$ cat src/rtl/la_cmd_pkg.sv
// Shared opcodes, widths and FSM encoding for the logic analyzer host-link
// command decoder.
package la_cmd_pkg;

    localparam logic [7:0] OP_ARM  = 8'h41;  // 'A'
    localparam logic [7:0] OP_STOP = 8'h53;  // 'S'
    localparam logic [7:0] OP_MASK = 8'h4D;  // 'M'
    localparam logic [7:0] OP_DIV  = 8'h44;  // 'D'
    localparam logic [7:0] ACK_ERR = 8'h3F;  // '?'

    localparam int MASK_W = 3;
    localparam int DIV_W  = 16;

    typedef enum logic [1:0] {
        ST_IDLE    = 2'd0,
        ST_OPERAND = 2'd1,
        ST_ACK     = 2'd2
    } state_e;

    function automatic logic op_known(input logic [7:0] op);
        return (op == OP_ARM) || (op == OP_STOP) || (op == OP_MASK) || (op == OP_DIV);
    endfunction

    function automatic logic [1:0] op_operands(input logic [7:0] op);
        case (op)
            OP_MASK: return 2'd1;
            OP_DIV:  return 2'd2;
            default: return 2'd0;
        endcase
    endfunction

endpackage

$ cat src/rtl/cmd_timeout_timer.sv
// Reloadable, saturating down-counter: expired asserts TIMEOUT_CYCLES enabled
// cycles after the last reload.
module cmd_timeout_timer #(
    parameter int TIMEOUT_CYCLES = 1_000_000
) (
    input  logic clk,
    input  logic rst,
    input  logic reload,
    input  logic enable,
    output logic expired
);

    localparam int CW = $clog2(TIMEOUT_CYCLES + 1);
    // Loading N-1 makes the zero count land exactly N cycles after the reload.
    localparam logic [CW-1:0] LOAD = CW'(TIMEOUT_CYCLES - 1);

    logic [CW-1:0] cnt_q, cnt_d;

    always_comb begin
        cnt_d = cnt_q;
        if (reload)
            cnt_d = LOAD;
        else if (enable && cnt_q != '0)
            cnt_d = cnt_q - CW'(1);
    end

    always_ff @(posedge clk) begin
        if (rst)
            cnt_q <= LOAD;
        else
            cnt_q <= cnt_d;
    end

    assign expired = enable && (cnt_q == '0);

endmodule

$ cat src/rtl/uart_cmd_controller.sv
// Host-link command decoder driving trigger mask, sample divider and arm/abort.
// Define CMD_ECHO_EN to build the ACK state and the acknowledge byte handshake.
module uart_cmd_controller
    import la_cmd_pkg::*;
#(
    parameter int               TIMEOUT_CYCLES = 1_000_000,
    parameter logic [DIV_W-1:0] DIV_RESET      = 16'd1
) (
    input  logic              clk,
    input  logic              rst,
    input  logic [7:0]        rx_data,
    input  logic              rx_valid,
    input  logic              capture_busy,
    output logic [MASK_W-1:0] trig_mask,
    output logic [DIV_W-1:0]  sample_div,
    output logic              arm,
    output logic              abort,
    output logic              cmd_error,
    output logic [7:0]        ack_data,
    output logic              ack_valid,
    input  logic              ack_ready,
    output logic [1:0]        state_debug
);

    state_e            state_q;
    logic [7:0]        opcode_q;
    logic [7:0]        op_hi_q;
    logic [1:0]        remain_q;
    logic [MASK_W-1:0] mask_q;
    logic [DIV_W-1:0]  div_q;
    logic              arm_q, abort_q, err_q;
`ifdef CMD_ECHO_EN
    logic [7:0]        ack_data_q;
    logic              ack_valid_q;
`endif

    logic              byte_taken, timer_expired;
    logic [7:0]        fin_op, done_byte;
    logic [DIV_W-1:0]  div_val;
    logic              accept, final_byte, bad_op, timed_out, done, done_err;

    assign byte_taken = rx_valid && (state_q == ST_IDLE || state_q == ST_OPERAND);

    cmd_timeout_timer #(.TIMEOUT_CYCLES(TIMEOUT_CYCLES)) u_timer (
        .clk     (clk),
        .rst     (rst),
        .reload  (byte_taken),
        .enable  (state_q == ST_OPERAND),
        .expired (timer_expired)
    );

    // Completion is decided in the cycle of the final byte, using that cycle's busy.
    always_comb begin
        fin_op  = (state_q == ST_IDLE) ? rx_data : opcode_q;
        div_val = {op_hi_q, rx_data};
        case (fin_op)
            OP_STOP:         accept = 1'b1;
            OP_ARM, OP_MASK: accept = !capture_busy;
            OP_DIV:          accept = !capture_busy && (div_val != '0);
            default:         accept = 1'b0;
        endcase
        final_byte = rx_valid &&
                     ((state_q == ST_IDLE && op_known(rx_data) && op_operands(rx_data) == 2'd0) ||
                      (state_q == ST_OPERAND && remain_q == 2'd1));
        bad_op     = rx_valid && (state_q == ST_IDLE) && !op_known(rx_data);
        timed_out  = (state_q == ST_OPERAND) && !rx_valid && timer_expired;
        done       = final_byte || bad_op || timed_out;
        done_err   = bad_op || timed_out || (final_byte && !accept);
        done_byte  = done_err ? ACK_ERR : fin_op;
    end

    always_ff @(posedge clk) begin
        if (rst) begin
            state_q     <= ST_IDLE;
            opcode_q    <= 8'h00;
            op_hi_q     <= 8'h00;
            remain_q    <= 2'd0;
            mask_q      <= '1;
            div_q       <= DIV_RESET;
            arm_q       <= 1'b0;
            abort_q     <= 1'b0;
            err_q       <= 1'b0;
`ifdef CMD_ECHO_EN
            ack_data_q  <= 8'h00;
            ack_valid_q <= 1'b0;
`endif
        end else begin
            arm_q   <= final_byte && accept && (fin_op == OP_ARM);
            abort_q <= final_byte && accept && (fin_op == OP_STOP);
            err_q   <= done_err;
            if (final_byte && accept && fin_op == OP_MASK)
                mask_q <= rx_data[MASK_W-1:0];
            if (final_byte && accept && fin_op == OP_DIV)
                div_q <= div_val;

            case (state_q)
                ST_IDLE: begin
                    if (rx_valid) begin
                        opcode_q <= rx_data;
                        remain_q <= op_operands(rx_data);
                        if (op_known(rx_data) && op_operands(rx_data) != 2'd0)
                            state_q <= ST_OPERAND;
                    end
                end
                ST_OPERAND: begin
                    if (rx_valid) begin
                        op_hi_q  <= rx_data;
                        remain_q <= remain_q - 2'd1;
                    end
                end
                default: begin
`ifdef CMD_ECHO_EN
                    if (ack_valid_q && ack_ready)
                        state_q <= ST_IDLE;
`else
                    state_q <= ST_IDLE;
`endif
                end
            endcase

`ifdef CMD_ECHO_EN
            if (done) begin
                state_q     <= ST_ACK;
                ack_data_q  <= done_byte;
                ack_valid_q <= 1'b1;
            end else if (ack_valid_q && ack_ready) begin
                ack_valid_q <= 1'b0;
            end
`else
            if (done)
                state_q <= ST_IDLE;
`endif
        end
    end

    assign trig_mask   = mask_q;
    assign sample_div  = div_q;
    assign arm         = arm_q;
    assign abort       = abort_q;
    assign cmd_error   = err_q;
    assign state_debug = state_q;

`ifdef CMD_ECHO_EN
    assign ack_data  = ack_data_q;
    assign ack_valid = ack_valid_q;
`else
    logic [8:0] unused_ack;
    assign unused_ack = {ack_ready, done_byte};
    assign ack_data   = 8'h00;
    assign ack_valid  = 1'b0;
`endif

endmodule

$ cat config.mk
export PLATFORM = ihp-sg13g2
export DESIGN_NAME = uart_cmd_controller
export DESIGN_NICKNAME = d
export VERILOG_FILES = /design/src/rtl/la_cmd_pkg.sv /design/src/rtl/cmd_timeout_timer.sv /design/src/rtl/uart_cmd_controller.sv
export SDC_FILE = /design/constraint.sdc
export NUM_CORES = 1
export LEC_CHECK = 0
export ABC_AREA = 1
export BUFFER_PORTS_ARGS = -buffer_cell sg13g2_buf_2
export CORE_AREA = 20 20 165 196
export DETAILED_ROUTE_END_ITERATION = 12
export DIE_AREA = 0 0 185 216
export HOLD_SLACK_MARGIN = 0.06
export RECOVER_POWER = 50
export SYNTH_ARGS = -nofsm -noshare
export SYNTH_HDL_FRONTEND = slang
export SYNTH_SLANG_ARGS = --single-unit
$ cat constraint.sdc
create_clock -name clk -period 3.8 [get_ports clk]
set_input_delay 0.38 -clock clk [delete_from_list [all_inputs] [get_ports clk]]
set_output_delay 0.38 -clock clk [all_outputs]
set_load 0.005 [all_outputs]
==> impl_metrics.yaml, run 1 <==
outcome:
  status: "finished with violations"
  violations: "max-fanout violations"
routing:
  firstDrtPassIters: 4
  routed_wl_microns: 10970
  drt-vias-per-instance: 5.176
  drc_errors: 0
  vias: 2852
  wl_per_cell_microns: 19.91
  drtIter0Drc: 115
  ant_nets: 0
worst_setup_path:
  max_stage_delay_ns: 0.26
  crit_slowest_cell: "dfrbpq_1"
  cp-start-kind: "register"
  cp_common_cell: "nand2_1"
  r2r_cells: 17
  crit_chain: "inv_4 -> buf_1 -> nand2_1 -> nand2_1 -> nor2_1 -> nand2_1 -> nor2_2 -> nand2_1 -> nand2_1 -> nand2_1 -> nand2_2 -> buf_1 -> buf_1 -> buf_1 -> nand4_1 -> nand2_1 -> nor2b_1"
  cp-end-kind: "register"
  arrival_ns: 2.12
  critPathRequiredTime_ns: 3.97
  rrSetupSlack_ns: 1.85
  critPathKind: "register to register"
  cp.depth: 17
  cp_top_family: "simple AND/OR/NAND/NOR gates"
  path_max_fanout: 8
  critPathBufInv: 5
grt:
  grt_overflow: 0
  grt_pass1_vias: 2992
  grt_first_pass_wirelength_microns: 17900
  grt_max_degree: 17
  grtUsageTotal_pct: 3.933
  antenna_found_initial: 0
logic_synthesis:
  synth_comb_area_leader: "simple AND/OR/NAND/NOR gates"
  ys_seq_elements: 61
  synthXorXnorAreaFrac_pct: 1.415
  syn_area_sq_um: 6156
  yosysTopAreaCell: "dfrbpq_1"
  synth_compound_area_share_pct: 10.37
  syn_area_per_cell_sq_um: 14.35
  muxShareOfSynthArea_pct: 0
  synth_simple_gate_area_share_pct: 30.71
  syn_inst: 429
  synth_area_leaders: "dfrbpq_1 49%, nand2_1 10%, o21ai_1 4.6%"
  synth.distinct_cells: 31
  synth_ff_type: "dfrbpq_1"
  synth_top_area_share_pct: 48.54
  synth-seq-area-share_pct: 48.54
  synth_warnings: 1
sta:
  setup_slack_ns: 1.851
  final-max-slew-violation-count: 0
  fin_skew_ns: 0.004283
  finalSetupViolations: 0
  period_share_pct: 51.28
  rsz0062_at_grt: "no"
  fin_crit_ns: 1.949
  tightest_slew_ns: 0.3066
  fmax_mhz: 513.2
  holdWs_ns: 0.2851
  drv_fanout: 1
  slew_headroom_pct: 87.77
  setup_tns_ns: 0
  final-hold-violation-count: 0
floorplan:
  die_y_microns: 216
  initial_utilization_pct: 25.05
  taps: 0
  io_pins: 46
  rows: 45
  coreArea_sq_um: 24580
  fp.dieW_microns: 185
  die_area_sq_um: 39960
placed_design:
  place_ws_ns: 1.656
  place_area_sq_um: 6873
  dp_hpwl_microns: 8722
  place_congestion: 0.4797
  numPortBuffers: 34
final_layout:
  num-fill-cells: 1694
  area_growth_syn_to_layout_pct: 23.34
  nNetsFinal: 563
  diodes: 0
  fin_area_sq_um: 7593
  final_core_util_pct: 30.90
  seq_area_sq_um: 2988
  multi_input_area_sq_um: 2616
  layout-drive-gt1-share_pct: 8.348
clocking:
  cts_tree: "built"
  cts_root_buf: "buf_8"
  clk_latency_ns: 0.29
  ctsHoldBuffers: 0
  cts_setup_buffers: 0
  clock-sinks: 61
  cts_buffer_depth: 2
  htreeDepth: 4
  cts_buffers: 17
  cts_resized: 0
  path_clk_slew_ns: 0.03
power:
  p_leak_nw: 1086
  vdd_drop_max_mv: 2.665
  powerDensity_nw_per_um2: 233.7
hold_path:
  hp-class: "register to register"
  hold_depth: 2
job:
  cap_violations: 0
[kinds of logic after synthesis]
group | Yosys count
AO/OA/AOI/OAI | 67
XOR/XNOR | 6
buffers and inverters | 72
flip-flops | 61
other | 2
AND/OR/NAND/NOR | 221
[cell type report]
type | count | share of cell area (%)
Multi-Input combinational cell | 294 | 34.46
Clock buffer | 17 | 9.869
Clock inverter | 3 | 0.2151
Tie cell | 71 | 6.786
Sequential cell | 61 | 39.35
Timing Repair Buffer | 63 | 6.237
Inverter | 42 | 3.082
[report_power, final]
group          internal, mW  total, mW  switching (mW)
sequential            0.852      0.854         0.00174
clock                 0.631      0.871           0.240
combinational        0.0132     0.0491          0.0358
total                  1.50       1.77           0.277
[Yosys cell counts, drive strengths merged, types with 4 or more instances]
| library cell | number |
|---|---|
| nand2 | 94 |
| nand4 | 23 |
| a21oi | 35 |
| nor3 | 4 |
| nand3 | 16 |
| nand2b | 20 |
| nor2b | 24 |
| xnor2 | 4 |
| inv | 42 |
| buf | 30 |
| nor4 | 4 |
| o21ai | 31 |
| nor2 | 31 |
| dfrbpq | 61 |
[layer usage]
layer   track usage, %  vias to the layer above  routed length [microns]
Metal5               0                        -                        0
Metal4               0                        0                      200
Metal3           6.261                       31                     4678
Metal2           9.810                     1221                     6091
Metal1               -                     1600                        -
[worst paths after layout]
kind,start,endpoint
setup / recovery,state_debug[0]$_SDFFE_PP0P_,sample_div[5]$_SDFFE_PP0P_
hold / removal,opcode_q[5]$_SDFFE_PP0P_,opcode_q[5]$_SDFFE_PP0P_
setup reg to reg,state_debug[0]$_SDFFE_PP0P_,sample_div[5]$_SDFFE_PP0P_
hold reg to reg,opcode_q[5]$_SDFFE_PP0P_,opcode_q[5]$_SDFFE_PP0P_
[per-stage QoR]
| step | instances | power [mW] |
|---|---|---|
| 6_report | 551 | 1.775 |
| 5_1_grt | 551 | 1.828 |
| 4_1_cts | 551 | 1.793 |
| 3_5_place_dp | 531 | 0.9091 |
| 3_3_place_gp | 531 | 0.9084 |
| 2_1_floorplan | 498 | 0.8943 |
[layout by cell type (no fill, tap or decap), types with 16 or more instances in the layout]
cell,instances
nand2_1,85
dfrbpq_1,61
tiehi,61
buf_1,54
inv_1,44
o21ai_1,31
a21oi_1,30
nor2_1,29
nand4_1,23
nor2b_1,22
nand2b_1,20
nand3_1,16
buf_16,16
[worst register-to-register path, stage delays in order (launching register included)]
cell	delay, ns
dfrbpq_1	0.26
inv_4	0.05
buf_1	0.14
nand2_1	0.06
nand2_1	0.09
nor2_1	0.08
nand2_1	0.07
nor2_2	0.14
nand2_1	0.09
nand2_1	0.04
nand2_1	0.06
nand2_2	0.06
buf_1	0.13
buf_1	0.16
buf_1	0.18
nand4_1	0.13
nand2_1	0.06
nor2b_1	0.04
[state kept, by name (all words and copies together), names as in the netlist]
signal         cells
u_timer.cnt_q     20
sample_div        16
op_hi_q            8
opcode_q           8
trig_mask          3
remain_q           2
abort              1
arm                1
cmd_error          1
state_debug        1
No activity file was read; power rests on OpenSTA's default activity.
==> run 2, diff against run 1 <==
ABC_AREA = 0   (was 1)
CORE_AREA = 20 20 163 194   (was 20 20 165 196)
DIE_AREA = 0 0 183 214   (was 0 0 185 216)
clock period = 1.75 ns   (was 3.8 ns; I/O delays follow)
==> impl_metrics.yaml, run 2 <==
outcome:
  status: "finished with violations"
  violations: "max-fanout violations"
clocking:
  htreeDepth: 4
  cts_setup_buffers: 0
  cts_root_buf: "buf_8"
  path_clk_slew_ns: 0.03
  ctsHoldBuffers: 0
  clk_latency_ns: 0.29
  cts_buffers: 17
  cts_tree: "built"
  cts_buffer_depth: 2
  clock-sinks: 61
  cts_resized: 0
final_layout:
  largest-register: "u_timer.cnt_q"
  diodes: 0
  largest_reg_flops: 20
  nNetsFinal: 509
  layout_common_cells: "61 x dfrbpq_1, 61 x tiehi, 55 x buf_1"
  layout-drive-gt1-share_pct: 6.841
  fin_area_sq_um: 7403
  final_core_util_pct: 30.53
  area_growth_syn_to_layout_pct: 23.75
logic_synthesis:
  synth-seq-area-share_pct: 49.95
  synth_warnings: 1
  syn_inst: 374
  ys_top_cells_by_count: "61 x dfrbpq_1, 47 x nand2_1, 41 x a21oi_1"
  yosysTopAreaCell: "dfrbpq_1"
  syn_area_per_cell_sq_um: 15.99
  synth_area_leaders: "dfrbpq_1 50%, a21oi_1 6.2%, nand2_1 5.7%"
  syn_area_sq_um: 5982
  yosysMostFrequentCell: "dfrbpq_1"
  synth_top_area_share_pct: 49.95
  synth.distinct_cells: 36
  ys_seq_elements: 61
  synth_ff_type: "dfrbpq_1"
power:
  p_leak_nw: 1082
  swShare_pct: 15.43
  p_sw_uw: 594.5
  vdd_drop_max_mv: 3.784
  combPwrFrac_pct: 3.2
  p_int_mw: 3.258
  powerDensity_nw_per_um2: 520.6
  p_seq_share_pct: 48.1
  power_frac_clock_pct: 48.7
floorplan:
  io_pins: 46
  die_area_sq_um: 39160
  die_y_microns: 214
  fp.dieW_microns: 183
  taps: 0
  rows: 45
  coreArea_sq_um: 24250
  initial_utilization_pct: 24.67
sta:
  setup_tns_ns: 0
  fin_skew_ns: 0.01147
  final-hold-violation-count: 0
  drv_fanout: 1
  finalSetupViolations: 0
  setup_slack_ns: 0.1660
  tightest_slew_ns: 0.3064
  holdWs_ns: 0.08689
  fmax_mhz: 631.3
  rsz0062_at_grt: "no"
  fin_crit_ns: 1.584
  period_share_pct: 90.51
  slew_headroom_pct: 87.78
  final-max-slew-violation-count: 0
routing:
  drtIter0Drc: 105
  ant_nets: 0
  vias: 2841
  firstDrtPassIters: 4
  drt-vias-per-instance: 5.716
  drc_errors: 0
  wl_per_cell_microns: 22.28
  routed_wl_microns: 11070
worst_setup_path:
  critPathKind: "register to register"
  arrival_ns: 1.75
  cp-end-kind: "register"
  rr_startpoint: "state_debug[0]$_SDFFE_PP0P_"
  cp-start-kind: "register"
  critPathRequiredTime_ns: 1.91
  rrSetupSlack_ns: 0.17
  cp-startpoint: "state_debug[0]$_SDFFE_PP0P_"
  path_max_fanout: 8
job:
  cap_violations: 0
placed_design:
  place_ws_ns: 0.1772
  place_congestion: 0.4911
  numPortBuffers: 34
  place_area_sq_um: 6682
  dp_hpwl_microns: 8690
hold_path:
  min_from: "rst"
  hp-class: "input pin to register"
grt:
  grt_overflow: 0
  grtUsageTotal_pct: 3.946
  antenna_found_initial: 0
  grt_pass1_vias: 2890
  grt_first_pass_wirelength_microns: 17760
  grt_max_degree: 17
-- run 2: changes by cell type in the layout (fill, tap and decap cells not counted), moves of 10 or more --
cell / change
nor2b_1: -15
nand3b_1: +20
a21oi_1: +11
nand4_1: -13
nand2b_1: -11
nor3_1: +10
nand2_1: -38
inv_1: -29
-- run 2: power by group through the flow --
stage	registers [mW]	logic, mW	clock network, mW
final	1.85	0.124	1.88
after global routing	1.85	0.140	1.97
after detailed placement	1.87	0.122	0
after global placement	1.87	0.120	0
after floorplan	1.87	0.0916	0
after CTS	1.85	0.122	1.91
-- run 2: metal layers --
layer | global-route usage [%] | vias to the layer above | wire length, microns | part of all wire [%]
Metal5 | 0 | - | 0 | 0
Metal4 | 0.05794 | 0 | 252 | 2.3
Metal3 | 5.948 | 46 | 4579 | 41
Metal2 | 10.31 | 1284 | 6241 | 56
Metal1 | - | 1511 | - | -
-- run 2: worst max-delay path: stages, from the launching register on --
cell and delay, ns:
dfrbpq_1 0.23, buf_1 0.18, nor2b_1 0.06, a22oi_1 0.19
nor2_1 0.11, a221oi_1 0.21, buf_8 0.14, buf_1 0.16
o21ai_1 0.09, a21oi_1 0.09
-- run 2: worst paths after layout --
check | depth (start not counted) | to
min | 2 | sample_div[3]$_SDFFE_PP0P_
max reg2reg | 9 | sample_div[7]$_SDFFE_PP0P_
min reg2reg | 2 | opcode_q[6]$_SDFFE_PP0P_
max | 9 | sample_div[7]$_SDFFE_PP0P_
-- run 2: kinds of logic (layout without fill, tap and decap cells) --
group	count (synthesis)	count (layout)	share of synthesized area (%)
simple gates	171	171	26.54
compound gates	81	81	12.65
flops	61	61	49.95
buf+inv	46	100	7.340
xor+xnor	11	11	2.669
other cells	2	71	0.2426
mux	2	2	0.6066
-- run 2: layout make-up --
cell class | count | area, sq um
Clock buffer | 17 | 749.3
Multi-Input combinational cell | 265 | 2537
Clock inverter | 3 | 16.33
Inverter | 12 | 65.32
Timing Repair Buffer | 68 | 531.6
Fill cell | 1642 | 16850
Sequential cell | 61 | 2988
Tie cell | 71 | 515.3
-- run 2: through the flow --
| step | power [mW] | std cells |
|---|---|---|
| global placement | 1.988 | 477 |
| floorplan | 1.958 | 443 |
| finish | 3.854 | 497 |
| detailed placement | 1.990 | 477 |
| global route | 3.961 | 497 |
| CTS | 3.887 | 497 |
==> run 3, diff against run 2 <==
==> constraint.sdc (replaced) <==
create_clock -name clk -period 1.75 [get_ports clk]
set_input_delay 0.175 -clock clk [delete_from_list [all_inputs] [get_ports clk]]
set_output_delay 0.175 -clock clk [all_outputs]
set_load 0.1 [all_outputs]
==> impl_metrics.yaml, run 3 (synthesis gave the netlist of run 2 again) <==
outcome:
  status: "finished with violations"
  violations: "max-fanout violations"
floorplan:
  taps: 0
  fp.dieW_microns: 183
  die_area_sq_um: 39160
  io_pins: 46
  coreArea_sq_um: 24250
  die_y_microns: 214
  initial_utilization_pct: 24.67
  rows: 45
worst_setup_path:
  cp-startpoint: "state_debug[0]$_SDFFE_PP0P_"
  rr_startpoint: "state_debug[0]$_SDFFE_PP0P_"
  rrSetupSlack_ns: 0.17
  reg2reg_to: "sample_div[7]$_SDFFE_PP0P_"
  critPathRequiredTime_ns: 1.91
  cp-start-kind: "register"
  critPathKind: "register to register"
  path_max_fanout: 8
  r2r_cells: 9
  arrival_ns: 1.75
  cp-end-kind: "register"
sta:
  setup_tns_ns: 0
  period_share_pct: 90.51
  fin_skew_ns: 0.01147
  tightest_slew_ns: 0.4415
  rsz0062_at_grt: "no"
  final-hold-violation-count: 0
  finalSetupViolations: 0
  drv_fanout: 1
  holdWs_ns: 0.08719
  final-max-slew-violation-count: 0
  slew_headroom_pct: 82.39
  fin_crit_ns: 1.584
  fmax_mhz: 631.3
power:
  total_power_mw: 3.898
  swShare_pct: 16.38
  p_int_mw: 3.258
  p_leak_nw: 1082
  power_frac_clock_pct: 48.2
  p_seq_share_pct: 47.5
  combPwrFrac_pct: 4.3
  p_sw_uw: 638.4
  vdd_drop_max_mv: 3.786
  powerDensity_nw_per_um2: 526.4
clocking:
  cts_buffers: 17
  cts_buffer_depth: 2
  htreeDepth: 4
  clock-sinks: 61
  path_clk_slew_ns: 0.03
  ctsHoldBuffers: 0
  cts_root_buf: "buf_8"
  cts_setup_buffers: 0
  clk_latency_ns: 0.29
  cts_tree: "built"
  cts_resized: 0
routing:
  ant_nets: 0
  vias: 2840
  wl_metal3_microns: 4569
  drt-vias-per-instance: 5.714
  wl_metal2_microns: 6263
  wl_per_cell_microns: 22.29
  routed_wl_microns: 11080
  drtIter0Drc: 105
  firstDrtPassIters: 4
  dr_wl_metal4_microns: 244
  drc_errors: 0
hold_path:
  min_from: "rst"
  hold_depth: 2
  hp-class: "input pin to register"
  hold_path_end: "sample_div[3]$_SDFFE_PP0P_"
final_layout:
  final_core_util_pct: 30.54
  diodes: 0
  largest-register: "u_timer.cnt_q"
  area_growth_syn_to_layout_pct: 23.78
  nNetsFinal: 509
  largest_reg_flops: 20
  layout_common_cells: "61 x dfrbpq_1, 61 x tiehi, 54 x buf_1"
  fin_area_sq_um: 7405
  layout-drive-gt1-share_pct: 7.042
grt:
  busiest_layer: "Metal2"
  grtUsageTotal_pct: 3.946
  metal2_usage_pct: 10.31
  grt_overflow: 0
  metal4_usage_pct: 0.05794
  grt_max_degree: 17
  grt_first_pass_wirelength_microns: 17760
  grt_pass1_vias: 2890
  use_metal3_pct: 5.948
  antenna_found_initial: 0
placed_design:
  place_congestion: 0.4911
  place_area_sq_um: 6682
  dp_hpwl_microns: 8690
  numPortBuffers: 34
job:
  cap_violations: 0
run 3: cell count changes in the layout (fill, tap and decap cells not counted):
cell   change
buf_1      -1
buf_2      +1
run 3: power by group through the flow:
stage	Combinational, mW	Sequential (mW)	Clock [mW]
6_report	0.168	1.85	1.88
5_1_grt	0.184	1.85	1.97
4_1_cts	0.166	1.85	1.91
3_5_place_dp	0.165	1.87	0
3_3_place_gp	0.164	1.87	0
2_1_floorplan	0.131	1.87	0
run 3: cell type report:
| cell class | instances | area, sq um |
|---|---|---|
| Fill cell | 1643 | 16840 |
| Sequential cell | 61 | 2988 |
| Multi-Input combinational cell | 265 | 2537 |
| Clock buffer | 17 | 749.3 |
| Timing Repair Buffer | 68 | 533.4 |
| Tie cell | 71 | 515.3 |
| Inverter | 12 | 65.32 |
| Clock inverter | 3 | 16.33 |
run 3: per-layer routing:
| metal | vias up | share of wire [%] |
|---|---|---|
| Metal5 | - | 0 |
| Metal2 | 1285 | 57 |
| Metal3 | 44 | 41 |
| Metal1 | 1511 | - |
| Metal4 | 0 | 2.2 |
run 3: critical path, cell delays in order, from the launching register on:
cell      delay [ns]
dfrbpq_1        0.23
buf_1           0.18
nor2b_1         0.06
a22oi_1         0.19
nor2_1          0.11
a221oi_1        0.21
buf_8           0.14
buf_1           0.16
o21ai_1         0.09
a21oi_1         0.09
run 3: through the flow:
| stage | cells | setup slack, ns |
|---|---|---|
| floorplan | 443 | 0.4739 |
| CTS | 497 | 0.1888 |
| global route | 497 | 0.006889 |
| detailed placement | 477 | 0.1772 |
| global placement | 477 | 0.1833 |
| finish | 497 | 0.1660 |
run 3: worst max path at each step:
stage                             endpoint  slack [ns]  cells past startpoint
4_1_cts         sample_div[7]$_SDFFE_PP0P_        0.19                      9
2_1_floorplan   sample_div[0]$_SDFFE_PP1P_        0.47                      9
6_report        sample_div[7]$_SDFFE_PP0P_        0.17                      9
5_1_grt         sample_div[5]$_SDFFE_PP0P_       0.007                      9
3_5_place_dp    sample_div[7]$_SDFFE_PP0P_        0.18                      9
3_3_place_gp   sample_div[15]$_SDFFE_PP0P_        0.18                      9
